### src/rtl/lsu_pkg.sv
// Shared types for the load/store unit.
// Size and state encodings, read-latency bounds, alignment helpers.
package lsu_pkg;

  localparam int RD_LAT_MIN = 1;
  localparam int RD_LAT_MAX = 3;

  typedef enum logic [1:0] {
    SZ_BYTE = 2'b00,
    SZ_HALF = 2'b01,
    SZ_WORD = 2'b10
  } size_e;

  typedef enum logic [1:0] {
    S_IDLE,
    S_RD_WAIT,
    S_WRITE,
    S_RESP
  } state_e;

  typedef struct packed {
    logic [31:0] addr;
    logic [31:0] wdata;
    logic        we;
    size_e       size;
    logic        uns;
  } lsu_req_t;

  // Encoding 11 behaves as a word access.
  function automatic size_e norm_size(input logic [1:0] s);
    return (s == 2'b11) ? SZ_WORD : size_e'(s);
  endfunction

  function automatic logic misaligned(
    input size_e      s,
    input logic [1:0] lo
  );
    logic m;
    m = 1'b0;
    unique case (s)
      SZ_HALF: m = lo[0];
      SZ_WORD: m = (lo != 2'b00);
      default: m = 1'b0;
    endcase
    return m;
  endfunction

  function automatic logic [1:0] align_lo(
    input size_e      s,
    input logic [1:0] lo
  );
    logic [1:0] r;
    r = lo;
    unique case (s)
      SZ_HALF: r = {lo[1], 1'b0};
      SZ_WORD: r = 2'b00;
      default: r = lo;
    endcase
    return r;
  endfunction

endpackage

### src/rtl/lsu_byte_lane.sv
// Byte-lane steering: load extract/extend and sub-word store merge.
// Purely combinational; lane chosen by the low address bits.
module lsu_byte_lane
  import lsu_pkg::*;
(
  input  size_e       size,
  input  logic        uns,
  input  logic [1:0]  lo,
  input  logic [31:0] rword,
  input  logic [31:0] wdata,
  output logic [31:0] load_data,
  output logic [31:0] store_word
);

  logic [7:0]  b;
  logic [15:0] h;

  always_comb begin
    b          = rword[{lo, 3'b000} +: 8];
    h          = rword[{lo[1], 4'b0000} +: 16];
    load_data  = rword;
    store_word = wdata;
    unique case (size)
      SZ_BYTE: begin
        load_data  = {{24{~uns & b[7]}}, b};
        store_word = rword;
        store_word[{lo, 3'b000} +: 8] = wdata[7:0];
      end
      SZ_HALF: begin
        load_data  = {{16{~uns & h[15]}}, h};
        store_word = rword;
        store_word[{lo[1], 4'b0000} +: 16] = wdata[15:0];
      end
      default: begin
        load_data  = rword;
        store_word = wdata;
      end
    endcase
  end

endmodule

### src/rtl/load_store_unit.sv
// Single-outstanding load/store unit with read-modify-write sub-word stores.
// Define LSU_MISALIGN_TRAP_EN to trap misaligned accesses instead of aligning.
module load_store_unit
  import lsu_pkg::*;
#(
  parameter int RD_LATENCY = 1
) (
  input  logic        clk_in,
  input  logic        rst_in,
  input  logic        req_valid_in,
  output logic        req_ready_out,
  input  logic [31:0] req_addr_in,
  input  logic [31:0] req_wdata_in,
  input  logic        req_we_in,
  input  logic [1:0]  req_size_in,
  input  logic        req_unsigned_in,
  output logic        resp_valid_out,
  output logic [31:0] resp_rdata_out,
  output logic        resp_err_out,
  output logic [31:0] mem_addr_out,
  output logic [31:0] mem_wr_data_out,
  input  logic [31:0] mem_rd_data_in,
  output logic        mem_we_out
);

  state_e      state;
  lsu_req_t    req;
  logic [1:0]  cnt;
  logic [31:0] rword;
  logic        err;

  size_e       in_size;
  logic [31:0] in_addr;
  logic        trap;
  logic [31:0] load_data;
  logic [31:0] store_word;

  assign in_size = norm_size(req_size_in);

`ifdef LSU_MISALIGN_TRAP_EN
  assign trap    = misaligned(in_size, req_addr_in[1:0]);
  assign in_addr = req_addr_in;
`else
  assign trap    = 1'b0;
  assign in_addr = {req_addr_in[31:2],
                    align_lo(in_size, req_addr_in[1:0])};
`endif

  assign req_ready_out = (state == S_IDLE) && !rst_in;

  always_ff @(posedge clk_in or posedge rst_in) begin
    if (rst_in) begin
      state <= S_IDLE;
      req   <= '0;
      cnt   <= '0;
      rword <= '0;
      err   <= 1'b0;
    end else begin
      unique case (state)
        S_IDLE: begin
          if (req_valid_in) begin
            req <= '{addr:  in_addr,
                     wdata: req_wdata_in,
                     we:    req_we_in,
                     size:  in_size,
                     uns:   req_unsigned_in};
            err <= trap;
            cnt <= 2'(RD_LATENCY);
            if (trap)
              state <= S_RESP;
            else if (req_we_in && in_size == SZ_WORD)
              state <= S_WRITE;
            else
              state <= S_RD_WAIT;
          end
        end
        S_RD_WAIT: begin
          cnt <= cnt - 2'd1;
          if (cnt == 2'd1) begin
            rword <= mem_rd_data_in;
            state <= req.we ? S_WRITE : S_RESP;
          end
        end
        S_WRITE: state <= S_RESP;
        S_RESP:  state <= S_IDLE;
        default: state <= S_IDLE;
      endcase
    end
  end

  lsu_byte_lane u_lane (
    .size       (req.size),
    .uns        (req.uns),
    .lo         (req.addr[1:0]),
    .rword      (rword),
    .wdata      (req.wdata),
    .load_data  (load_data),
    .store_word (store_word)
  );

  always_comb begin
    mem_addr_out    = '0;
    mem_we_out      = 1'b0;
    mem_wr_data_out = '0;
    resp_valid_out  = 1'b0;
    resp_rdata_out  = '0;
    resp_err_out    = 1'b0;
    unique case (state)
      S_RD_WAIT: mem_addr_out = {req.addr[31:2], 2'b00};
      S_WRITE: begin
        mem_addr_out    = {req.addr[31:2], 2'b00};
        mem_we_out      = 1'b1;
        mem_wr_data_out = store_word;
      end
      S_RESP: begin
        resp_valid_out = 1'b1;
        resp_err_out   = err;
        if (!req.we && !err)
          resp_rdata_out = load_data;
      end
      default: ;
    endcase
  end

endmodule

### config.mk
export PLATFORM = ihp-sg13g2
export DESIGN_NAME = load_store_unit
export DESIGN_NICKNAME = d
export VERILOG_FILES = /design/src/rtl/lsu_pkg.sv /design/src/rtl/lsu_byte_lane.sv /design/src/rtl/load_store_unit.sv
export SDC_FILE = /design/constraint.sdc
export NUM_CORES = 1
export LEC_CHECK = 0
export BUFFER_PORTS_ARGS = -buffer_cell sg13g2_buf_2
export CAP_MARGIN = 25
export CORE_MARGIN = 20
export CORE_UTILIZATION = 33
export DETAILED_ROUTE_END_ITERATION = 7
export GPL_TIMING_DRIVEN = 0
export HOLD_SLACK_MARGIN = 0.02
export SYNTH_ARGS = -nofsm -noshare
export SYNTH_HDL_FRONTEND = slang
export SYNTH_SLANG_ARGS = --single-unit
### constraint.sdc
create_clock -name clk_in -period 5.6 [get_ports clk_in]
set_clock_uncertainty 0.2 [all_clocks]
set_input_delay 0.84 -clock clk_in [delete_from_list [all_inputs] [get_ports clk_in]]
set_output_delay 0.84 -clock clk_in [all_outputs]
set_load 0.005 [all_outputs]
### ihp-sg13g2_excerpts/config.mk
# From ihp-sg13g2/config.mk (excerpt)
# A value set with ?= is a default, which the design's own settings replace.
export DONT_USE_CELLS += \
sg13g2_lgcp_1 \
sg13g2_sighold \
sg13g2_slgcp_1 \
sg13g2_dfrbp_2
export IO_PLACER_V ?= Metal2
export IO_PLACER_H ?= Metal3
export MIN_ROUTING_LAYER    ?= Metal2
export MAX_ROUTING_LAYER    ?= Metal5
### ihp-sg13g2_excerpts/tech.lef
# From ihp-sg13g2/lef/sg13g2_tech.lef (excerpt)
LAYER Metal1
  TYPE ROUTING ;
  DIRECTION HORIZONTAL ;
  PITCH 0.42 ;
  WIDTH 0.16 ;
END Metal1
LAYER Metal2
  TYPE ROUTING ;
  DIRECTION VERTICAL ;
  PITCH 0.48 ;
  WIDTH 0.20 ;
END Metal2
LAYER Metal3
  TYPE ROUTING ;
  DIRECTION HORIZONTAL ;
  PITCH 0.42 ;
  WIDTH 0.20 ;
END Metal3
LAYER Metal4
  TYPE ROUTING ;
  DIRECTION VERTICAL ;
  PITCH 0.48 ;
  WIDTH 0.20 ;
END Metal4
LAYER Metal5
  TYPE ROUTING ;
  DIRECTION HORIZONTAL ;
  PITCH 0.42 ;
  WIDTH 0.20 ;
END Metal5
# From ihp-sg13g2/lef/sg13g2_stdcell.lef (excerpt)
SITE CoreSite
  CLASS CORE ;
  SIZE 0.48 BY 3.78 ;
END CoreSite
### ihp-sg13g2_excerpts/setRC.tcl
# From ihp-sg13g2/setRC.tcl (excerpt)
# Resistance in kohm and capacitance in pF, per um of wire. Final timing uses extracted values instead.
set_layer_rc -layer Metal2 -resistance 2.53519E-03 -capacitance 1.69121E-04
set_layer_rc -layer Metal3 -resistance 1.54329E-03 -capacitance 1.82832E-04
set_layer_rc -layer Metal4 -resistance 6.31424E-04 -capacitance 1.66454E-04
set_layer_rc -layer Metal5 -resistance 6.84051E-04 -capacitance 8.57431E-05
set_wire_rc -signal -resistance 2.07259E-03 -capacitance 1.73072E-04
set_wire_rc -clock -resistance 2.48603E-03 -capacitance 1.44812E-04
### ihp-sg13g2_excerpts/cells.lib
/* Parts of the Liberty data used for synthesis and timing (excerpt, values as in the source).
   Cells: for some kinds of gate, the type with the most total area after synthesis of the first
   run. It also covers part of the worst setup path after synthesis of the first run. Some of that
   path's arcs have their delay table, in full. The other tables are samples, cut to their first
   index points. Everything else is left out. */
/* ihp-sg13g2/lib/sg13g2_stdcell_typ_1p20V_25C.lib */
library (sg13g2_stdcell_typ_1p20V_25C) {
  delay_model : table_lookup;
  capacitive_load_unit (1,pf);
  leakage_power_unit : "1pW";
  time_unit : "1ns";
  voltage_unit : "1V";
  nom_temperature : 25;
  nom_voltage : 1.2;
  operating_conditions (sg13g2_stdcell_typ_1p20V_25C) {
    process : 1;
    temperature : 25;
    voltage : 1.2;
  }
  lu_table_template (TIMING_DELAY_7x7ds1) {
    variable_1 : input_net_transition;
    variable_2 : total_output_net_capacitance;
  }
  power_lut_template (passive_POWER_7x1ds1) {
    variable_1 : input_transition_time;
  }
  cell (sg13g2_a21oi_1) {
    area : 9.072;
    cell_leakage_power : 114.477;
    pin (Y) {
      direction : "output";
      function : "!((A1*A2)+B1)";
    }
    pin (A1) {
      direction : "input";
      capacitance : 0.00301392;
      rise_capacitance : 0.00298592;
      fall_capacitance : 0.00304192;
    }
    pin (A2) {
      direction : "input";
      capacitance : 0.00304949;
      rise_capacitance : 0.00309582;
      fall_capacitance : 0.00300316;
    }
    pin (B1) {
      direction : "input";
      capacitance : 0.00287829;
      rise_capacitance : 0.0029488;
      fall_capacitance : 0.00280779;
    }
  }
  cell (sg13g2_and2_1) {
    area : 9.072;
    cell_leakage_power : 137.61;
    pin (X) {
      direction : "output";
      function : "(A*B)";
    }
    pin (A) {
      direction : "input";
      capacitance : 0.00254256;
      rise_capacitance : 0.00254437;
      fall_capacitance : 0.00254074;
    }
    pin (B) {
      direction : "input";
      capacitance : 0.00253612;
      rise_capacitance : 0.0025895;
      fall_capacitance : 0.00248274;
    }
  }
  cell (sg13g2_dfrbpq_1) {
    area : 48.9888;
    cell_leakage_power : 510.516;
    pin (Q) {
      direction : "output";
      function : "IQ";
    }
    pin (CLK) {
      direction : "input";
      capacitance : 0.00276968;
      rise_capacitance : 0.00296935;
      fall_capacitance : 0.00253673;
      internal_power () {
        rise_power (passive_POWER_7x1ds1) {
          index_1 ("0.0186, 0.0966, 0.174");
          values ( \
            "0.0110468, 0.0106605, 0.0106869" \
          );
        }
      }
    }
    pin (D) {
      direction : "input";
      capacitance : 0.00141962;
      rise_capacitance : 0.00140953;
      fall_capacitance : 0.00142972;
    }
    pin (RESET_B) {
      direction : "input";
      capacitance : 0.00508666;
      rise_capacitance : 0.00509659;
      fall_capacitance : 0.00507838;
    }
    ff (IQ,IQN) {
      clear : "RESET_B'";
      clocked_on : "CLK";
      next_state : "D";
    }
  }
  cell (sg13g2_mux2_1) {
    area : 18.144;
    cell_leakage_power : 246.339;
    pin (X) {
      direction : "output";
      function : "(!S*A0)+(S*A1)";
    }
    pin (A0) {
      direction : "input";
      capacitance : 0.00278055;
      rise_capacitance : 0.00282301;
      fall_capacitance : 0.00273808;
    }
    pin (A1) {
      direction : "input";
      capacitance : 0.00288461;
      rise_capacitance : 0.0029269;
      fall_capacitance : 0.00284232;
    }
    pin (S) {
      direction : "input";
      capacitance : 0.00505031;
      rise_capacitance : 0.00509659;
      fall_capacitance : 0.00500403;
    }
  }
  cell (sg13g2_nand2_1) {
    area : 7.2576;
    cell_leakage_power : 81.2456;
    pin (Y) {
      direction : "output";
      function : "!(A*B)";
    }
    pin (A) {
      direction : "input";
      capacitance : 0.00288593;
      rise_capacitance : 0.00292764;
      fall_capacitance : 0.00284422;
    }
    pin (B) {
      direction : "input";
      capacitance : 0.00297812;
      rise_capacitance : 0.00309603;
      fall_capacitance : 0.0028602;
    }
  }
  cell (sg13g2_nor3_1) {
    area : 9.072;
    pin (Y) {
      direction : "output";
      function : "!(A+B+C)";
      timing () {
        related_pin : "C";
        timing_sense : negative_unate;
        timing_type : combinational;
        cell_rise (TIMING_DELAY_7x7ds1) {
          index_1 ("0.0186, 0.0966, 0.174, 0.3294, 0.6408, 1.263, 2.5074");
          index_2 ("0.001, 0.0234, 0.039, 0.0648, 0.108, 0.18, 0.3");
          values ( \
            "0.05497, 0.255903, 0.392517, 0.618077, 0.995398, 1.62475, 2.67217", \
            "0.079928, 0.28532, 0.42247, 0.648649, 1.02742, 1.6559, 2.70405", \
            "0.0963977, 0.315647, 0.452484, 0.678887, 1.0568, 1.68655, 2.73439", \
            "0.11943, 0.375461, 0.516709, 0.74326, 1.12112, 1.75048, 2.79877", \
            "0.152682, 0.473243, 0.633798, 0.873176, 1.25466, 1.88333, 2.93113", \
            "0.200094, 0.611651, 0.809913, 1.09075, 1.50509, 2.14683, 3.19143", \
            "0.268871, 0.802406, 1.05985, 1.41127, 1.91209, 2.6306, 3.7215" \
          );
        }
      }
    }
    pin (A) {
      direction : "input";
      capacitance : 0.00301098;
      rise_capacitance : 0.00297013;
      fall_capacitance : 0.00305182;
    }
    pin (B) {
      direction : "input";
      capacitance : 0.00302226;
      rise_capacitance : 0.00301265;
      fall_capacitance : 0.00303188;
    }
    pin (C) {
      direction : "input";
      capacitance : 0.00289876;
      rise_capacitance : 0.00297618;
      fall_capacitance : 0.00282134;
    }
  }
}
# Word-level counts from Yosys, hierarchy flattened
# Index checks and enable logic that the tools add are counted.
# Widths: inputs -> output; s select.
# totals
ff_bits,104
latchBits,0
mem_bits_rw,0
mem_bits_ro,0
inputBits,103
out_inout_bits,100
word_cells,60
n_memories,0
# op_classes
n_addsub,3
multipliers,0
div_mod_pow,0
magnitude_cmp,0
eq_ne,10
shifts,6
mux,19
n_bitwise,3
reduce_logical,11
# ops
operator,n
$mux 32,4
$pmux 32 s2,2
$bwmux 32,2
$shift 16x7->32 const A,1
$shift 8x7->32 const A,1
$shiftx 16x7->32,1
$shiftx 32x6->16,1
$shiftx 32x6->8,1
$shiftx 8x7->32,1
$neg 5->7,2
$mux 2,5
$eq 2x1->1 const B,4
$eq 2x2->1 const B,4
$pmux 2 s2,2
$pmux 2 s4,1
$reduce_and 2->1,4
$logic_not 2->1,2
$ne 2x2->1 const B,2
$mux 1,3
$and 1x1->1,2
$logic_and 1x1->1,2
$reduce_bool 2->1,1
$reduce_or 2->1,1
$sub 2x1->2 const B,1
other kinds (2),2

# Logic depth before layout (Yosys ltp)
# Gate-level depths: netlist of the first run.
# depth
ltp_word,7
mapped_depth,7
depth_no_buf,4

# Modules after synthesis
# A second synthesis of the first run with hierarchy kept.
# unflattened
cells_unflattened,579
hier_area_um2,10933.4
# modules_own_cells
module,instances,cells_per_inst,area_each_um2,seq_area_each_um2
load_store_unit,1,355,8418.8,5094.8
lsu_byte_lane,1,224,2514.6,0.0

# Worst setup path before layout of the first run
# No wires, ideal clock.
# synth_path
kind,input-to-output
from,input port rst_in
to,output port req_ready_out
arrival_ns,0.925
setup_slack_ns,3.635
cell_stages,1
path_buffers,0
cell_sequence,nor3_1
# synth_between
elab_chain_cells,2
# synth_rtl
element,line_no,source
from (decl),load_store_unit.sv:9,"input logic rst_in,"
$logic_not 1->1 (no source line),-,
$logic_and 1x1->1,load_store_unit.sv:49,assign req_ready_out = (state == S_IDLE) && !rst_in;
to (decl),load_store_unit.sv:11,"output logic req_ready_out,"
# Every way passes these cells.

# Worst setup path in the final report of the first run
# layout_path
from,register req[37] in the netlist's numbering
to,output port resp_rdata_out[27]
# layout_between
elab_chain_cells,5
word_cells_on_any_way,7
# layout_rtl
element,line_no,source
from (decl),load_store_unit.sv:27,lsu_req_t req;
from (signal assigned),load_store_unit.sv:62,"req <= '{addr: in_addr,"
$shiftx 32x6->16 or $shiftx 32x6->8 (tied branches),"lsu_byte_lane.sv:20, lsu_byte_lane.sv:19",
"$and 1x1->1, on equally long branches","lsu_byte_lane.sv:30, lsu_byte_lane.sv:25",
$pmux 32 s2 *,lsu_byte_lane.sv:23,unique case (size)
$mux 32 *,load_store_unit.sv:118,if (!req.we && !err)
$mux 32 *,load_store_unit.sv:108,unique case (state)
to (decl),load_store_unit.sv:18,"output logic [31:0] resp_rdata_out,"
# Mark *: on every way between the ends. The rest lies on a longest branch, timed or not.

# Use of the excerpt's cells after synthesis of the first run
# synth_cell_usage
cell_type,n,area_um2
dfrbpq_1,104,5094.8
mux2_1,100,1814.4
a21oi_1,56,508.0
nand2_1,57,413.7
and2_1,33,299.4
nor3_1,2,18.1
other types (23),224,2564.2
total,576,10712.7

# Cell delays on the worst setup path before layout of the first run
# No wires, ideal clock.
# synth_path_start
kind,input-to-output
port_arrival_ns,0.8400
# synth_path_arcs
cell_type,arc,edge_in_out,input_transition_ns,output_load_pF,cell_delay_ns
nor3_1,C -> Y,fall -> rise,0.0000,0.0050,0.0847
# synth_path_end
arrival_ns,0.9247
t_required_ns,4.5600
setup_slack_ns,3.6353

==> impl_metrics.json, run 1 <==
{
  "netlist_instances": 576,
  "max-vdd-ir-drop_mv": 3.484,
  "synth_area_um2": 10710,
  "syn_area_per_cell_um2": 18.60,
  "cts_buffers": 17,
  "crit_fanout": 8,
  "numPortBuffers": 199,
  "yosysWarnings": 1,
  "final_cell_mix": "buf_2, dfrbpq_1, mux2_1, buf_1, nand2_1",
  "nets": 957,
  "reg2reg_depth": 8,
  "ys_ff_latch": 104,
  "finalCritPeriodShare_pct": 51.49,
  "via_per_inst": 6.194,
  "clkSinkCount": 104,
  "rrSetupSlack_ns": 3.97,
  "cts.path.max_buffers": 2,
  "p_per_area_nw_per_um2": 282.1,
  "htreeDepth": 4,
  "io_pins": 203,
  "grt_util_all_layers_pct": 8.231,
  "ys_seq_area_share_pct": 47.56,
  "max_freq_mhz": 346.8,
  "regArea_um2": 5095,
  "clk_latency_ns": 0.30,
  "core-area_um2": 31300,
  "cts.clk_slew.worst_paths_ns": 0.03,
  "routed_wl_um": 30350,
  "rows": 46,
  "start_util_pct": 34.23,
  "multi_input_area_um2": 4832,
  "rr_startpoint": "state[0]",
  "setup_viol": 0,
  "hpwl_um": 24910,
  "drv_fanout": 1,
  "cp.required_ns": 4.56,
  "die_x_um": 220.2,
  "wl_metal3_um": 14600,
  "violations": "max-fanout violations",
  "n_tap_cell": 0,
  "layout_min_cycle_time_ns": 2.884,
  "worstHoldStart": "req[61]",
  "critPathLaunchType": "flip-flop",
  "grt_antenna_before_repair": 0,
  "slew_viol_final": 0,
  "finalSetupTns_ns": 0,
  "area_growth_pct": 28.31,
  "diodes": 0,
  "fp.dieH_um": 220.2,
  "hold_class": "reg2reg",
  "worstPathArrival_ns": 1.84,
  "status": "finished, violations left",
  "finalHoldViolCount": 0,
  "cts_setup_buffers": 0,
  "ys_types": 29,
  "die_area_um2": 48480,
  "maxCapViolCount": 0,
  "grt_pass1_wl_um": 43080,
  "drtAntennaViolNets": 0,
  "grt.overflow.total": 0,
  "r2r-end": "rword[26]",
  "p_leak_nw": 1200,
  "finish.utilization_pct": 43.92,
  "min_delay_worst_endpoint": "req[61]",
  "cp-end-kind": "primary output",
  "drc": 0,
  "drt-initial-drc-count": 255,
  "min_path_cells": 1,
  "worstMarginPinSlew_ns": 0.3621,
  "rsz0062_at_grt": "false",
  "fillers": 1873,
  "routabilityCongestion": 0.5779,
  "cts_hold_buf": 0,
  "synth_ff_type": "dfrbpq_1",
  "slew_headroom_pct": 85.56,
  "grt_pass1_vias": 5637,
  "metal4_length_um": 1197,
  "wire_per_inst_um": 35.29,
  "grt_max_degree": 17,
  "cts_tree": "built",
  "layout_commonest_cell": "buf_2",
  "layout-drive-gt1-share_pct": 33.14,
  "first_pass_iters": 4,
  "clock-root-buffer": "buf_8",
  "cts_resized": 0,
  "metal2_length_um": 14510,
  "worstSetupPathType": "reg2out",
  "vias": 5327
}
-- worst max-delay path: stages (launching register included) --
cell and delay, ns:
dfrbpq_1 0.23, buf_16 0.10, buf_1 0.23, mux2_1 0.23, mux2_1 0.13, nand2_2 0.11
buf_8 0.11, buf_1 0.20, a21oi_2 0.10, buf_2 0.10
-- layout make-up --
cell class,instances,area share (%)
Clock inverter,8,0.3167
Timing Repair Buffer,257,16.19
Clock buffer,17,5.451
Buffer,56,5.266
Tie cell,3,0.1584
Inverter,7,0.4091
Multi-Input combinational cell,408,35.15
Sequential cell,104,37.06
-- flip-flops by register name (all words and copies together), names as in the netlist --
register and cells:
cnt 2, req 68, rword 32, state 2
-- how the worst max path moves through the flow --
stage / start / to / cells past startpoint
detailed placement: req[37] / resp_rdata_out[27] / 9
finish: req[37] / resp_rdata_out[27] / 9
global route: req[2] / resp_rdata_out[4] / 10
CTS: req[37] / resp_rdata_out[27] / 9
floorplan: rst_in / cnt[0] / 1
global placement: rst_in / req[24] / 2
-- metal layers --
metal	GRT usage, %	vias to the layer above	share of wire, %
Metal5	0	-	0.14
Metal4	0.2101	2	3.9
Metal3	14.22	125	48
Metal2	18.99	2533	48
Metal1	-	2667	-
-- metrics by stage --
stage          std cells  instance area, µm²  setup WS (ns)  power [mW]  hold WS, ns
2_1_floorplan        578               10730          2.564       2.662      0.09168
3_3_place_gp         777               12530          1.722       3.158       0.1079
3_5_place_dp         835               12950          3.065       3.217       0.1096
4_1_cts              860               13750          2.722       3.891       0.1181
5_1_grt              860               13750          2.605       4.082       0.1264
6_report             860               13750          2.716       3.879       0.1158
-- cell families after synthesis --
| group | Yosys count | share of synthesized area (%) |
|---|---|---|
| flip-flops | 104 | 47.56 |
| buffers and inverters | 63 | 7.283 |
| AND/OR/NAND/NOR | 170 | 14.51 |
| other | 1 | 0.06775 |
| AO/OA/AOI/OAI | 138 | 13.64 |
| multiplexers | 100 | 16.94 |
-- report_power, final --
part	total, mW	switching [mW]	internal (mW)
combinational	1.47	0.671	0.795
sequential	1.75	0.230	1.52
clock	0.661	0.228	0.432
-- cells in the mapped netlist, types with 15 or more instances --
cell	n	area, µm²
a21oi_1	56	508.0
buf_1	15	108.9
mux2_1	100	1814
a21o_1	21	266.7
dfrbpq_1	104	5095
nand2_1	57	413.7
buf_2	21	190.5
a22oi_1	35	379.7
nor2b_1	21	190.5
and2_1	33	299.4
(Power assumes the default switching activity.)
==> run 2, diff against run 1 <==
--- a/config.mk
+++ b/config.mk
@@ -5,6 +5,7 @@
 export SDC_FILE = /design/constraint.sdc
 export NUM_CORES = 1
 export LEC_CHECK = 0
+export ABC_AREA = 1
 export BUFFER_PORTS_ARGS = -buffer_cell sg13g2_buf_2
 export CAP_MARGIN = 25
 export CORE_MARGIN = 20
==> constraint.sdc (replaced) <==
create_clock -name clk_in -period 2.9 [get_ports clk_in]
set_clock_uncertainty 0.2 [all_clocks]
set_input_delay 0.435 -clock clk_in [delete_from_list [all_inputs] [get_ports clk_in]]
set_output_delay 0.435 -clock clk_in [all_outputs]
set_load 0.005 [all_outputs]
==> run 2 against run 1 <==
Net effect: the run still ends with max-fanout violations unresolved; combinational power increased by 84%; hold slack got worse by 0.025 ns; global-route usage increased by 0.36 points; synthesized area decreased by 3.1%; cell area decreased by 2.6%; register-to-register slack got worse by 2.7 ns; first-iteration DRC count decreased by 9.8%; via count increased by 1.7%; synthesized cell count increased by 11%; core utilization decreased by 0.44 points; critical path depth increased by 6; die area decreased by 2.6%; critical path type unchanged.
==> impl_metrics.json, run 2 <==
{
  "status": "finished, violations left",
  "violations": "max-fanout violations",
  "routed_wl_um": 30910,
  "synthTopCellsByArea": "dfrbpq_1, mux2_1, a21oi_1, nor2_1, nand2_1",
  "crit_path_cell_trace": "buf_8, inv_8, buf_1, nor2b_2, nand2_2, nand2_2, nand3_1, buf_8, buf_1, nand2_2, buf_8, buf_1, nor2b_2, nor2b_2, buf_2",
  "rsz0062_at_grt": "false",
  "layout_commonest_cell": "buf_2",
  "finalCritPeriodShare_pct": 92.50,
  "metal4_length_um": 966,
  "path_delay_family": "buffers and inverters",
  "yosysWarnings": 1,
  "drtAntennaViolNets": 0,
  "cp_slowest_cell": "buf_1",
  "maxCapViolCount": 0,
  "layout_setup_ws_ns": 0.2174,
  "routabilityCongestion": 0.5904,
  "worstSetupPathType": "reg2out",
  "first_pass_iters": 4,
  "diodes": 0,
  "drc": 0,
  "layout-drive-gt1-share_pct": 30.04,
  "grt_antenna_before_repair": 0,
  "power.share.clock_pct": 17.3,
  "fp.dieH_um": 217.4,
  "final_area_um2": 13390,
  "metal2_usage_pct": 19.34,
  "p_leak_nw": 1170,
  "hold_class": "reg2reg",
  "finalHoldViolCount": 0,
  "rr_startpoint": "state[1]",
  "rows": 46,
  "cts_buffers": 17,
  "wl_metal3_um": 15370,
  "ys_seq_area_share_pct": 49.09,
  "n_tap_cell": 0,
  "grt_max_degree": 17,
  "worstMarginPinSlew_ns": 0.3292,
  "p_int_mw": 5.050,
  "nets": 1019,
  "top_register": "req",
  "cts.path.max_buffers": 2,
  "fillers": 1915,
  "total_power_mw": 7.254,
  "rrSetupSlack_ns": 1.29,
  "ys_types": 27,
  "clk_latency_ns": 0.30,
  "crit_fanout": 8,
  "grt.overflow.total": 0,
  "yosysMostFrequentCell": "dfrbpq_1",
  "cp-end-kind": "primary output",
  "io_pins": 203,
  "netlist_instances": 641,
  "setup_viol": 0,
  "layout_min_cycle_time_ns": 2.683,
  "synth_area_um2": 10380,
  "die_area_um2": 47240,
  "clock-root-buffer": "buf_8",
  "grt_pass1_vias": 5701,
  "switching_share_pct": 30.37,
  "vias": 5418,
  "grt_util_metal3_pct": 15.32,
  "metal2_length_um": 14560,
  "p_per_area_nw_per_um2": 541.7,
  "seq_power_share_pct": 45.3,
  "cts_hold_buf": 0,
  "yosysTopAreaCell": "dfrbpq_1",
  "via_per_inst": 5.876,
  "numPortBuffers": 199,
  "switchingPower_mw": 2.203,
  "yosys-top-cells-count": "dfrbpq_1, a21oi_1, nor2_1, mux2_1, nand2_1",
  "drv_fanout": 1,
  "max-vdd-ir-drop_mv": 15.75,
  "slew_headroom_pct": 86.87,
  "post_dp_cell_area_um2": 12600,
  "start_util_pct": 33.70,
  "worstPathArrival_ns": 2.05,
  "cts_setup_buffers": 0,
  "hpwl_um": 25860,
  "cp.required_ns": 2.27,
  "preCtsSetupSlack_ns": 0.5692,
  "reg_top3": "req (68), rword (32)",
  "cts_resized": 0,
  "cp-startpoint": "req[37]",
  "cts.clk_slew.worst_paths_ns": 0.03,
  "wire_per_inst_um": 33.52,
  "combPwrFrac_pct": 37.4,
  "clkSinkCount": 104,
  "metal4_usage_pct": 0.09277,
  "critPathLaunchType": "flip-flop",
  "hold_slack_ns": 0.09039,
  "synth.top_cell.area_share_pct": 49.09,
  "area_growth_pct": 29.02,
  "syn_area_per_cell_um2": 16.19,
  "htreeDepth": 4,
  "ys_ff_latch": 104,
  "largest_register_ffs": 68,
  "synth_ff_type": "dfrbpq_1",
  "grt_util_all_layers_pct": 8.590,
  "die_x_um": 217.4,
  "slew_viol_final": 0,
  "grt_pass1_wl_um": 44150,
  "core-area_um2": 30800,
  "drt-initial-drc-count": 230,
  "finish.utilization_pct": 43.48,
  "final_cell_mix": "buf_2, dfrbpq_1, a21oi_1, buf_1, nor2_1",
  "max_freq_mhz": 372.8,
  "grt.busiest_layer": "Metal2",
  "cts_tree": "built",
  "slowest_delay_ns": 0.21,
  "worstHoldStart": "req[50]",
  "worst-path-buf-inv": 8
}
-- run 2: cell families after synthesis --
kind of cell	share of synthesized area, %
simple gates	17.27
compound gates	14.57
flops	49.09
buf+inv	7.640
mux	11.36
other cells	0.06993
-- run 2: worst paths after layout --
check / end / cells past startpoint
max: resp_rdata_out[23] / 15
min: req[50] / 2
max reg2reg: req[41] / 9
min reg2reg: req[50] / 2
max in group asynchronous: req[61] / 6
min in group asynchronous: rword[9] / 4
-- run 2: cell type report --
type / count / area (µm²) / area share [%]
inverters: 62 / 359.3 / 2.683
multi-input cells: 432 / 4485 / 33.49
clock inverters: 8 / 43.55 / 0.3252
repair buffers: 254 / 2205 / 16.46
plain buffers: 42 / 433.6 / 3.238
tie cells: 3 / 21.77 / 0.1626
flip-flops and latches: 104 / 5095 / 38.04
clock buffers: 17 / 749.3 / 5.595
-- run 2: metrics by stage --
stage                     std cells  setup TNS, ns
final                           922              0
after global routing            922              0
after CTS                       922              0
after detailed placement        897              0
after global placement          842         -47.51
after floorplan                 643              0
-- run 2: routing by layer --
layer / vias up / share of wire (%)
Metal5: - / 0.023
Metal4: 2 / 3.1
Metal3: 150 / 50
Metal2: 2493 / 47
Metal1: 2773 / -
-- run 2: tightest hold or removal path: stages (launching register included) --
cell and delay (ns):
dfrbpq_1 0.17, inv_1 0.04, a21oi_1 0.05
-- run 2: power groups by stage --
stage          clock network [mW]  registers (mW)  logic, mW
2_1_floorplan                   0            3.12       1.73
3_3_place_gp                    0            3.32       2.55
3_5_place_dp                    0            3.30       2.69
4_1_cts                      1.28            3.29       2.70
5_1_grt                      1.33            3.35       2.97
6_report                     1.26            3.29       2.71
